==> src/rtl/fifo_top.sv <==
// Single-clock synchronous FIFO with wrap-bit pointers and registered read data.
// Define FIFO_OVERFLOW_FLAGS_EN to add sticky overflow/underflow outputs.
module fifo_top #(
    parameter int DATA_WIDTH = 8,
    parameter int ADDR_WIDTH = 3
) (
    input  logic                  clk,
    input  logic                  reset_n,
    input  logic [DATA_WIDTH-1:0] write_data,
    input  logic                  write_enable,
    input  logic                  read_enable,
    output logic [DATA_WIDTH-1:0] read_data,
    output logic                  write_full,
    output logic                  read_empty,
`ifdef FIFO_OVERFLOW_FLAGS_EN
    output logic                  overflow,
    output logic                  underflow,
`endif
    output logic [ADDR_WIDTH:0]   fill_level
);

    localparam int DEPTH = 1 << ADDR_WIDTH;

    logic [DATA_WIDTH-1:0] mem [DEPTH];
    logic [ADDR_WIDTH:0]   wr_ptr;
    logic [ADDR_WIDTH:0]   rd_ptr;
    logic                  write_accept;
    logic                  read_accept;

    // Flags derive only from registered pointers, so no input reaches an output combinationally.
    assign read_empty   = (wr_ptr == rd_ptr);
    assign write_full   = (wr_ptr[ADDR_WIDTH-1:0] == rd_ptr[ADDR_WIDTH-1:0]) &&
                          (wr_ptr[ADDR_WIDTH] != rd_ptr[ADDR_WIDTH]);
    assign fill_level   = wr_ptr - rd_ptr;
    assign write_accept = write_enable && !write_full;
    assign read_accept  = read_enable && !read_empty;

    // Storage is deliberately left out of reset.
    always_ff @(posedge clk) begin
        if (write_accept) begin
            mem[wr_ptr[ADDR_WIDTH-1:0]] <= write_data;
        end
    end

    always_ff @(posedge clk or negedge reset_n) begin
        if (!reset_n) begin
            wr_ptr    <= '0;
            rd_ptr    <= '0;
            read_data <= '0;
        end else begin
            if (write_accept) begin
                wr_ptr <= wr_ptr + 1'b1;
            end
            if (read_accept) begin
                read_data <= mem[rd_ptr[ADDR_WIDTH-1:0]];
                rd_ptr    <= rd_ptr + 1'b1;
            end
        end
    end

`ifdef FIFO_OVERFLOW_FLAGS_EN
    // Sticky error flags; only reset clears them.
    always_ff @(posedge clk or negedge reset_n) begin
        if (!reset_n) begin
            overflow  <= 1'b0;
            underflow <= 1'b0;
        end else begin
            if (write_enable && write_full) begin
                overflow <= 1'b1;
            end
            if (read_enable && read_empty) begin
                underflow <= 1'b1;
            end
        end
    end
`endif

endmodule

==> config.mk <==
export PLATFORM = ihp-sg13g2
export DESIGN_NAME = fifo_top
export DESIGN_NICKNAME = d
export VERILOG_FILES = /design/src/rtl/fifo_top.sv
export SDC_FILE = /design/constraint.sdc
export NUM_CORES = 1
export LEC_CHECK = 0
export BUFFER_PORTS_ARGS = -buffer_cell sg13g2_buf_2
export CORE_MARGIN = 20
export CORE_UTILIZATION = 50
export CTS_CLUSTER_SIZE = 7
export DETAILED_ROUTE_END_ITERATION = 8
export PLACE_DENSITY = 0.73
export SYNTH_ARGS = -nofsm -noshare
export SYNTH_HDL_FRONTEND = slang
export SYNTH_SLANG_ARGS = --single-unit
==> constraint.sdc <==
create_clock -name clk -period 3.5 [get_ports clk]
set_clock_uncertainty 0.2 [all_clocks]
set_input_delay 0.175 -clock clk [delete_from_list [all_inputs] [get_ports clk]]
set_output_delay 0.175 -clock clk [all_outputs]
set_load 0.1 [all_outputs]
Word-level counts from Yosys, hierarchy flattened
Memory sizes are Yosys's and may differ from the RTL's. A register that Yosys moved wholly into a read port is not among the register bits.
Index checks and enable logic that the tools add are counted.
{"block": "totals", "ff_bits": 8, "ram_bits": 64, "in_bits": 12, "output_inout_bits": 14, "wordCells": 17, "n_memories": 1}
{"block": "op_classes", "n_addsub": 3, "n_eq_ne": 3, "muxes": 2, "reduce_logical": 6}
{"name": "mem", "depth": 8, "word_bits": 8, "rd": 1, "rd_ports_with_merged_regs": 1, "write_ports": 1, "line": "24", "source": "logic [DATA_WIDTH-1:0] mem [DEPTH];"}
{"op": "$add 4x1->4 const B", "count": 2}
{"op": "$eq 4x4->1", "count": 1}
{"op": "$sub 4x4->4", "count": 1}
{"op": "$eq 3x3->1", "count": 1}
{"op": "$logic_and 1x1->1", "count": 3}
{"op": "$logic_not 1->1", "count": 3}
{"op": "$mux 1", "count": 2}
{"op": "$ne 1x1->1", "count": 1}

Longest topological paths before layout
Gate-level depths: netlist of run 1.
{"block": "depth", "depth_word": 6, "mapped_depth": 7, "depth_no_buf": 5}

Least setup slack after synthesis of run 1
Ideal clock, no wire load.
{"block": "synth_path", "path_type": "reg-to-reg", "start": "register rd_ptr[0]", "end": "register read_data[0] (read register of mem)", "setup_time_ps": 126, "t_arrival_ps": 2012, "required_ps": 3174, "path_slack_ps": 1162, "path_stages_with_launch": 8, "path_buffers": 2, "period_less_slack_ps": 2338, "cell_sequence": "dfrbpq_1 > buf_2 > xnor2_1 > inv_1 > nor4_2 > nand2b_1 > buf_2 > mux2_1"}
{"block": "synth_between", "elab_chain_len": 3}
{"element": "from (decl)", "line": "26", "source": "logic [ADDR_WIDTH:0] rd_ptr;"}
{"element": "from (signal assigned)", "line": "56", "source": "rd_ptr <= rd_ptr + 1'b1;"}
{"element": "$eq 4x4->1", "line": "31", "source": "assign read_empty = (wr_ptr == rd_ptr);"}
{"element": "named net read_empty", "line": "14", "source": "output logic read_empty,"}
{"element": "$logic_not 1->1", "line": "36", "source": "assign read_accept = read_enable && !read_empty;"}
{"element": "$logic_and 1x1->1", "line": "36"}
{"element": "to (decl)", "line": "12", "source": "output logic [DATA_WIDTH-1:0] read_data,"}
The timed path passes the listed nets, and every way through them passes these cells.
A chain may end at the register's enable or synchronous reset.

Final worst setup path of run 1
{"block": "layout_path", "start": "register rd_ptr[1]", "end": "output port fill_level[3]"}
{"block": "layout_between", "elab_chain_len": 1}
{"element": "$sub 4x4->4", "line": "34", "source": "assign fill_level = wr_ptr - rd_ptr;"}
{"element": "to (decl)", "line": "19", "source": "output logic [ADDR_WIDTH:0] fill_level"}
Every way passes these cells.

==> out/qor.csv, run 1 <==
metric,value,unit
CTS H-Tree Depth,4,
Clock Latency Late Sink,0.33,ns
max-fanout violation count,1,
CTS tree,done,
Worst EP arrival,1.64,ns
"Top FF cell, synth",dfrbpq_1,
Max Clock Freq,0.4957,GHz
drt via density,5.950,
highest-delay cell along the critical path,buf_1,
Root Driver,buf_4,
hold depth,1,
Initial Util,0.5158,
# diodes,0,
worst r2r src,wr_ptr[1],
Slew @ Worst Pin,0.8723,ns
first-pass GRT wire length,16110,um
Worst-path clk slew,0.03,ns
sequential area share after synthesis,0.5768,
Avg WL per Cell,29.44,um
Lkg Pwr,384.9,nW
vias,2136,
Final setup viols,0,
Final ANT Viol Nets,0,
hold path startpoint,rd_ptr[3],
top-level I/O count,26,
kind of critical path,flip-flop to primary output,
Worst IR Drop VDD,0.005993,V
Core ar.,0.01317,mm^2
die area,0.02452,mm^2
Netlist cell types,25,
post-synth top area share,0.5768,
# Max-Cap Violations,0,
Mapped Area,0.006795,mm^2
r2r setup slk,1.54,ns
final core occ,0.6033,
CP Launch Type,flip-flop,
unrepaired setup endpoints after global routing,no,
Setup TNS,0,ns
DR pass1 iterations,4,
DRT Wirelength,10570,um
final net count,373,
YS warnings,1,
Layout area overhead,16.96,%
vias in the first global route,2317,
fin crit period,2.017,ns
GPL Wtd Cong,0.4595,
worst stage delay on the critical path,0.27,ns
failing checks,max-fanout violations,
most used cell along the critical path,buf_1,
Seq cells post-synth,80,
Critical path buffers and inverters,3,
Post-synth top cells,"dfrbpq_1, mux2_1, mux4_1, xnor2_1",
Well-Tap Cells,0,
total track usage,0.06170,
share of cells above drive strength 1,0.1281,
Worst Reg2Reg Path Length in Cells,4,
# DRC,0,
Worst setup EP type,primary output,
post-cts sizing count,0,
CP required,3.12,ns
Max Root-Sink Buffers,2,
TritonCTS Sinks,80,
"top cells by area, synth","dfrbpq_1, mux2_1, mux4_1, xnor2_1, xor2_1",
Detail Placement HPWL,7349,um
total design power,0.004230,W
hold buffers post-CTS,11,
chip width,156.6,um
TritonCTS buffer count,17,
initial antenna violation count,0,
crit-path cells,buf_1 > buf_1 > nor2b_1 > o21ai_1 > a21oi_1 > xnor2_1 > buf_2,
post-CTS setup buffer count,0,
row count,30,
"CP delay by family, top",buffers and inverters,
Pwr Density,532.3,mW/mm^2
worst-path maximum fanout,8,
largest net degree at the start of global routing,17,
die height,156.6,um
hold violation count in the final report,0,
WHS Endpoint,rd_ptr[3],
"Avg Cell Area, Syn",27.62,um^2
Slew headroom,0.6521,
Port Buf Inserts,25,
cell count after synthesis,246,
status,"finished, violations left",
Tcrit/Tclk final,0.5764,
reg2reg end,mem[6][5],
"area leader, netlist",dfrbpq_1,
"Slew Viols, Final",0,
DR iter-0 viols,95,
Hold Crit Class,flip-flop to flip-flop,
grt ovf,0,
-- where the power goes --
group          internal [W]  switching, W
sequential          0.00187      0.000176
clock              0.000344      0.000229
combinational      0.000746      0.000860
total               0.00297       0.00126
-- cell families after synthesis --
family / count (synthesis) / share of synthesized area
AO/OA/AOI/OAI: 3 / 0.004005
XOR/XNOR: 16 / 0.03418
AND/OR/NAND/NOR: 29 / 0.04646
buffers and inverters: 21 / 0.03418
multiplexers: 96 / 0.3033
flip-flops: 80 / 0.5768
other: 1 / 0.001068
-- sequential cells by signal, summed over array words and instances (netlist names) --
| register | count |
|---|---|
| mem | 64 |
| wr_ptr | 4 |
| read_data | 8 |
| rd_ptr | 4 |
-- through the flow --
| step | hold WS [ns] | instances | cell area, um^2 | worst slack (ns) |
|---|---|---|---|---|
| 2_1_floorplan | 0.06369 | 309 | 7252 | 1.162 |
| 3_3_place_gp | 0.07913 | 331 | 7376 | 1.582 |
| 3_5_place_dp | 0.08614 | 331 | 7376 | 1.590 |
| 4_1_cts | 0.09536 | 359 | 7947 | 1.447 |
| 5_1_grt | 0.1055 | 359 | 7947 | 1.341 |
| 6_report | 0.09165 | 359 | 7947 | 1.483 |
-- worst reg2reg max path, delay by kind of cell, from the launching register on --
| family | cells | stage delay [ns] |
|---|---|---|
| buffers and inverters | 1 | 0.21 |
| DFF | 1 | 0.26 |
| muxes | 1 | 0.28 |
| and+or+nand+nor | 2 | 0.89 |
-- worst max path at each step --
stage                         start             to  slack (ns)  cells after the start
after CTS                 rd_ptr[1]  fill_level[3]        1.45                      7
after floorplan           rd_ptr[0]   read_data[0]        1.16                      7
after global routing      rd_ptr[1]  fill_level[3]        1.34                      7
final                     rd_ptr[1]  fill_level[3]        1.48                      7
after detailed placement  wr_ptr[1]      mem[6][6]        1.59                      4
after global placement    wr_ptr[1]      mem[6][6]        1.58                      4
-- cells in the final DEF (no fill, tap or decap), types with 3 or more instances in the layout --
cell and instances:
nand2b_1 5, buf_1 14, tiehi 64, xnor2_1 10
buf_2 25, nand4_1 4, nor4_2 3, buf_8 16
xor2_1 6, dlygate4sd3_1 11, dfrbpq_1 80, mux4_1 16
mux2_1 80, inv_1 3, nand2_1 4, nand3_1 3
nor2b_1 3
-- final cells by class --
class / instances / area (um^2)
repair buffers: 50 / 508.0
flip-flops and latches: 80 / 3919
inverters: 4 / 27.22
multi-input cells: 144 / 2636
clock buffers: 17 / 391.9
fillers: 616 / 5225
tie cells: 64 / 464.5
-- metal layers --
layer	part of all wire	wire, um	GRT usage
Metal5	0	0	0
Metal4	0.0073	77	0
Metal3	0.46	4884	0.09890
Metal2	0.53	5607	0.1544
Power figures use the tool's default switching activity.
==> inputs of run 2 (changes only) <==
--- a/config.mk
+++ b/config.mk
@@ -10,7 +10,7 @@
 export CORE_UTILIZATION = 50
 export CTS_CLUSTER_SIZE = 7
 export DETAILED_ROUTE_END_ITERATION = 8
-export PLACE_DENSITY = 0.73
+export PLACE_DENSITY = 0.76
 export SYNTH_ARGS = -nofsm -noshare
 export SYNTH_HDL_FRONTEND = slang
 export SYNTH_SLANG_ARGS = --single-unit
==> constraint.sdc (replaced) <==
create_clock -name clk -period 1.69 [get_ports clk]
set_clock_uncertainty 0.2 [all_clocks]
set_input_delay 0.0845 -clock clk [delete_from_list [all_inputs] [get_ports clk]]
set_output_delay 0.0845 -clock clk [all_outputs]
set_load 0.1 [all_outputs]
==> run 2 against run 1 <==
  * The flow still finishes with violations (max-fanout violations)
  * Critical endpoint unchanged
  * Wire length rose by 0.79%
  * Global-route usage barely moved
  * Combinational power rose by 120%
  * Clock power rose by 110%
  * Register-to-register slack got worse by 1.4 ns
==> out/qor.csv, run 2 (synthesized netlist as in run 1, its figures left out) <==
metric,value,unit
status,"finished, violations left",
failing checks,max-fanout violations,
most frequent cells in the layout,"mux2_1, dfrbpq_1, tiehi, buf_2, buf_8",
Tcrit/Tclk final,0.9488,
Detail Placement HPWL,7664,um
initial antenna violation count,0,
die height,156.6,um
first-pass GRT wire length,16430,um
total design power,0.009023,W
DR iter-0 viols,47,
row count,30,
die area,0.02452,mm^2
Final ANT Viol Nets,0,
Avg WL per Cell,28.33,um
WHS Endpoint,wr_ptr[3],
GPL Wtd Cong,0.4768,
Worst Reg2Reg Path Length in Cells,5,
DRT Wirelength,10650,um
Pwr Density,1098,mW/mm^2
CTS tree,done,
Setup TNS,0,ns
# diodes,0,
worst-path maximum fanout,7,
Max Root-Sink Buffers,2,
vias,2204,
largest net degree at the start of global routing,17,
drt via density,5.862,
Worst EP arrival,1.32,ns
worst stage delay on the critical path,0.19,ns
TritonCTS Sinks,80,
DR pass1 iterations,4,
fin crit period,1.603,ns
final net count,390,
Final setup viols,0,
CP required,1.41,ns
Lkg Pwr,370.3,nW
chip width,156.6,um
Hold Crit Class,flip-flop to flip-flop,
Layout area overhead,20.99,%
top-level I/O count,26,
"most common cell after layout, fill and taps aside",mux2_1,
Worst IR Drop VDD,0.02495,V
Worst setup EP type,primary output,
Well-Tap Cells,0,
total track usage,0.06215,
vias in the first global route,2445,
Max Clock Freq,0.6237,GHz
# Max-Cap Violations,0,
share of cells above drive strength 1,0.1649,
CTS H-Tree Depth,4,
Port Buf Inserts,25,
Worst-path clk slew,0.03,ns
max-fanout violation count,1,
TritonCTS buffer count,17,
worst r2r src,wr_ptr[2],
Slew @ Worst Pin,0.5221,ns
Clock Latency Late Sink,0.33,ns
worst hold slack,0.09295,ns
Initial Util,0.5158,
hold depth,1,
grt ovf,0,
"Slew Viols, Final",0,
hold violation count in the final report,0,
max reg flops,64,
r2r setup slk,0.12,ns
Slew headroom,0.7918,
highest-delay cell along the critical path,dfrbpq_1,
kind of critical path,flip-flop to primary output,
Core ar.,0.01317,mm^2
# DRC,0,
hold path startpoint,wr_ptr[3],
CP Launch Type,flip-flop,
reg2reg end,mem[3][4],
crit-path cells,buf_2 > nand2b_2 > o21ai_1 > a21oi_1 > xnor2_1 > buf_8,
Root Driver,buf_4,
run 2: layer usage:
layer | wire, um | GRT usage | up-vias | part of all wire
Metal5 | 0 | 0 | - | 0
Metal4 | 57 | 0 | 0 | 0.0054
Metal3 | 4911 | 0.1053 | 12 | 0.46
Metal2 | 5682 | 0.1481 | 1016 | 0.53
Metal1 | - | - | 1176 | -
run 2: final cells by class:
cell class | instances | area (um^2)
Fill cell | 621 | 4952
Sequential cell | 80 | 3921
Timing Repair Buffer | 67 | 769.3
Tie cell | 64 | 464.5
Clock buffer | 17 | 391.9
Multi-Input combinational cell | 144 | 2642
Inverter | 4 | 32.66
run 2: power by group:
| group | switching (W) | internal (W) | total (W) |
|---|---|---|---|
| logic | 0.00186 | 0.00176 | 0.00362 |
| clock network | 0.000464 | 0.000712 | 0.00118 |
| registers | 0.000341 | 0.00389 | 0.00423 |
run 2: worst max-delay path: cells and delay by family, from the launching register on:
| kind | cells | cell delay [ns] |
|---|---|---|
| simple gates | 1 | 0.14 |
| buf+inv | 2 | 0.26 |
| xor+xnor | 1 | 0.13 |
| compound gates | 2 | 0.26 |
| flops | 1 | 0.19 |
run 2: how the worst max path moves through the flow:
stage                         start             to  slack, ns
after floorplan           rd_ptr[0]   read_data[0]      -0.42
after global placement    wr_ptr[2]      mem[3][0]       0.15
after detailed placement  rd_ptr[1]   read_data[4]       0.14
after CTS                 rd_ptr[1]     read_empty      0.003
after global routing      wr_ptr[0]  fill_level[3]      -0.01
final                     wr_ptr[0]  fill_level[3]       0.09
run 2: through the flow:
stage | cells | utilization | setup slack, ns | cell area, um^2
after floorplan | 309 | - | -0.4223 | 7272
after global placement | 348 | 0.5747 | 0.1514 | 7570
after detailed placement | 348 | 0.5747 | 0.1379 | 7570
after CTS | 376 | 0.6207 | 0.003319 | 8176
final | 376 | 0.6241 | 0.08661 | 8221
after global routing | 376 | 0.6241 | -0.01235 | 8221
run 2: timing repair:
action | in CTS | in global routing
gates resized for setup | 7 | 9
hold endpoints to repair | 82 | 0
setup buffers | 0 | 0
setup endpoints to repair | 3 | 3
pin swaps | 0 | 3
cloned | 0 | 0
hold buffers | 11 | 0
==> inputs of run 3 (changes only) <==
--- a/config.mk
+++ b/config.mk
@@ -5,6 +5,7 @@
 export SDC_FILE = /design/constraint.sdc
 export NUM_CORES = 1
 export LEC_CHECK = 0
+export ABC_AREA = 1
 export BUFFER_PORTS_ARGS = -buffer_cell sg13g2_buf_2
 export CORE_MARGIN = 20
 export CORE_UTILIZATION = 50
==> run 3 against run 2 <==
  * Non-clock buffer count rose by 14
  * Critical path depth grew 2
  * Final area increased by 3.1%
  * The run still ends with max-fanout violations unresolved
  * Global-route usage up 1.0 points
  * Synthesized area up 3.2%
  * Critical path type is now flip-flop to flip-flop
  * Wire length is 22% higher
  * Count of clock-buffer cells in the layout stayed put
  * Worst hold slack got worse by 0.0050 ns
  * Register-to-register slack worse by 0.05 ns
==> out/qor.csv, run 3 <==
metric,value,unit
Tcrit/Tclk final,0.9559,
post-synthesis mux area share,0.01553,
Worst setup EP type,flip-flop,
"top cells by area, synth","dfrbpq_1, nand2_1, o21ai_1, a21oi_1, inv_1",
largest family of logic cells by synthesized area,simple AND/OR/NAND/NOR gates,
Root Driver,buf_4,
Hold Crit Class,flip-flop to flip-flop,
Post-DP Area,0.007849,mm^2
Final setup viols,0,
Initial Util,0.5236,
first-pass GRT wire length,20640,um
"most common cell after layout, fill and taps aside",nand2_1,
"Avg Cell Area, Syn",16.42,um^2
Worst EP arrival,1.64,ns
# diodes,0,
TritonCTS Sinks,80,
Slew @ Worst Pin,0.2709,ns
CTS tree,done,
kind of critical path,flip-flop to flip-flop,
sequential area share after synthesis,0.5590,
row count,30,
worst-path maximum fanout,8,
Slew headroom,0.8920,
total design power,0.008921,W
chip width,158.4,um
r2r setup slk,0.07,ns
# DRC,0,
max-fanout violation count,1,
DR pass1 iterations,4,
Worst IR Drop VDD,0.01747,V
most frequent cells in the layout,"nand2_1, dfrbpq_1, o21ai_1, tiehi, buf_1",
CTS H-Tree Depth,4,
top-level I/O count,26,
unrepaired setup endpoints after global routing,no,
"final std cell area, no fill",0.008477,mm^2
Well-Tap Cells,0,
post-synthesis compound-gate area fraction,0.1377,
initial antenna violation count,0,
Worst-path clk slew,0.03,ns
cell count after synthesis,427,
largest net degree at the start of global routing,17,
CP Launch Type,flip-flop,
total track usage,0.07263,
Mapped Area,0.007011,mm^2
failing checks,max-fanout violations,
Layout area overhead,20.91,%
area share of and/or/nand/nor cells after synthesis,0.1962,
TritonCTS buffer count,17,
Lkg Pwr,355.3,nW
"Top FF cell, synth",dfrbpq_1,
Avg WL per Cell,23.04,um
Seq cells post-synth,80,
crit-path cells,buf_2 > xor2_1 > nor3_2 > nor3_2 > buf_1 > buf_1 > nand4_1 > nand2_1,
Port Buf Inserts,25,
post-synth top area share,0.5590,
"area leader, netlist",dfrbpq_1,
CP required,1.71,ns
Critical path buffers and inverters,3,
grt ovf,0,
Metal4 global-route usage,0.003765,
Pwr Density,1052,mW/mm^2
share of cells above drive strength 1,0.1310,
status,"finished, violations left",
YS warnings,1,
max reg flops,64,
Max Clock Freq,0.6190,GHz
drt via density,5.688,
hold path startpoint,mem[0][3],
GR Util Metal3,0.1147,
Post-synth top cells,"nand2_1, dfrbpq_1, o21ai_1, inv_1, a21oi_1",
vias,3214,
final net count,579,
vias in the first global route,3298,
worst r2r src,rd_ptr[0],
Metal2 usage,0.1802,
Crit. Startpoint,rd_ptr[0],
Detail Placement HPWL,9956,um
"Slew Viols, Final",0,
# Max-Cap Violations,0,
GPL Wtd Cong,0.5208,
DRT Wirelength,13020,um
Clock Latency Late Sink,0.34,ns
GR peak layer,Metal2,
DR iter-0 viols,161,
hold violation count in the final report,0,
die height,158.4,um
highest-delay cell along the critical path,nor3_2,
fin crit period,1.616,ns
top-count cell post-synth,nand2_1,
Netlist cell types,27,
die area,0.02510,mm^2
"CP delay by family, top",simple AND/OR/NAND/NOR gates,
Core ar.,0.01339,mm^2
Max Root-Sink Buffers,2,
worst stage delay on the critical path,0.23,ns
post-synthesis xor/xnor area fraction,0.02485,
fill count,684,
Final ANT Viol Nets,0,
## run 3: kinds of logic after synthesis
| logic type | Yosys count |
|---|---|
| compound gates | 102 |
| xor+xnor | 12 |
| buf+inv | 61 |
| flops | 80 |
| mux | 6 |
| other cells | 1 |
| simple gates | 165 |
## run 3: cell type report
class	instances	area, um^2	area share
sequential	80	3926	0.4632
tie	64	464.5	0.05479
multi-input combinational	285	2649	0.3125
clock buffer	17	391.9	0.04623
timing repair buffer	81	832.8	0.09824
inverter	38	212.3	0.02504
## run 3: worst paths after layout
kind,to,depth (start not counted)
max,mem[2][5],8
min,mem[0][3],2
max reg2reg,mem[2][5],8
min reg2reg,mem[0][3],2
max in group asynchronous,read_data[0],4
min in group asynchronous,rd_ptr[3],2
## run 3: tightest hold or removal path, delay by kind of cell (launching register included)
family	cells	cell delay [ns]
DFF	1	0.18
AOI/OAI and AO/OA	1	0.04
and+or+nand+nor	1	0.04
## run 3: timing repair
| item | 4_1_cts | 5_1_grt |
|---|---|---|
| setup endpoints to repair | 1 | 12 |
| cloned | 0 | 0 |
| hold buffers | 11 | 0 |
| pin swaps | 1 | 3 |
| gates resized for setup | 1 | 6 |
| setup buffers | 0 | 5 |
| hold endpoints to repair | 83 | 0 |
## run 3: power breakdown
part           internal (W)  switching (W)
logic               0.00129        0.00237
registers           0.00377       0.000307
clock network      0.000714       0.000476
total               0.00577        0.00315
## run 3: routing by layer
metal | up-vias | wire length (um)
Metal1 | 1691 | -
Metal2 | 1451 | 6852
Metal3 | 72 | 5701
Metal4 | 0 | 464
Metal5 | - | 0
## run 3: metrics by stage
step / util / setup TNS (ns) / hold slack (ns) / setup WS (ns) / cells
6_report: 0.6331 / 0 / 0.08799 / 0.07450 / 565
3_5_place_dp: 0.5862 / 0 / 0.08004 / 0.1409 / 532
3_3_place_gp: 0.5862 / 0 / 0.07456 / 0.1814 / 532
5_1_grt: 0.6331 / 0 / 0.09714 / 0.002373 / 565
2_1_floorplan: - / -32.24 / -0.01849 / -0.6539 / 490
4_1_cts: 0.6290 / 0 / 0.08790 / 0.01776 / 560
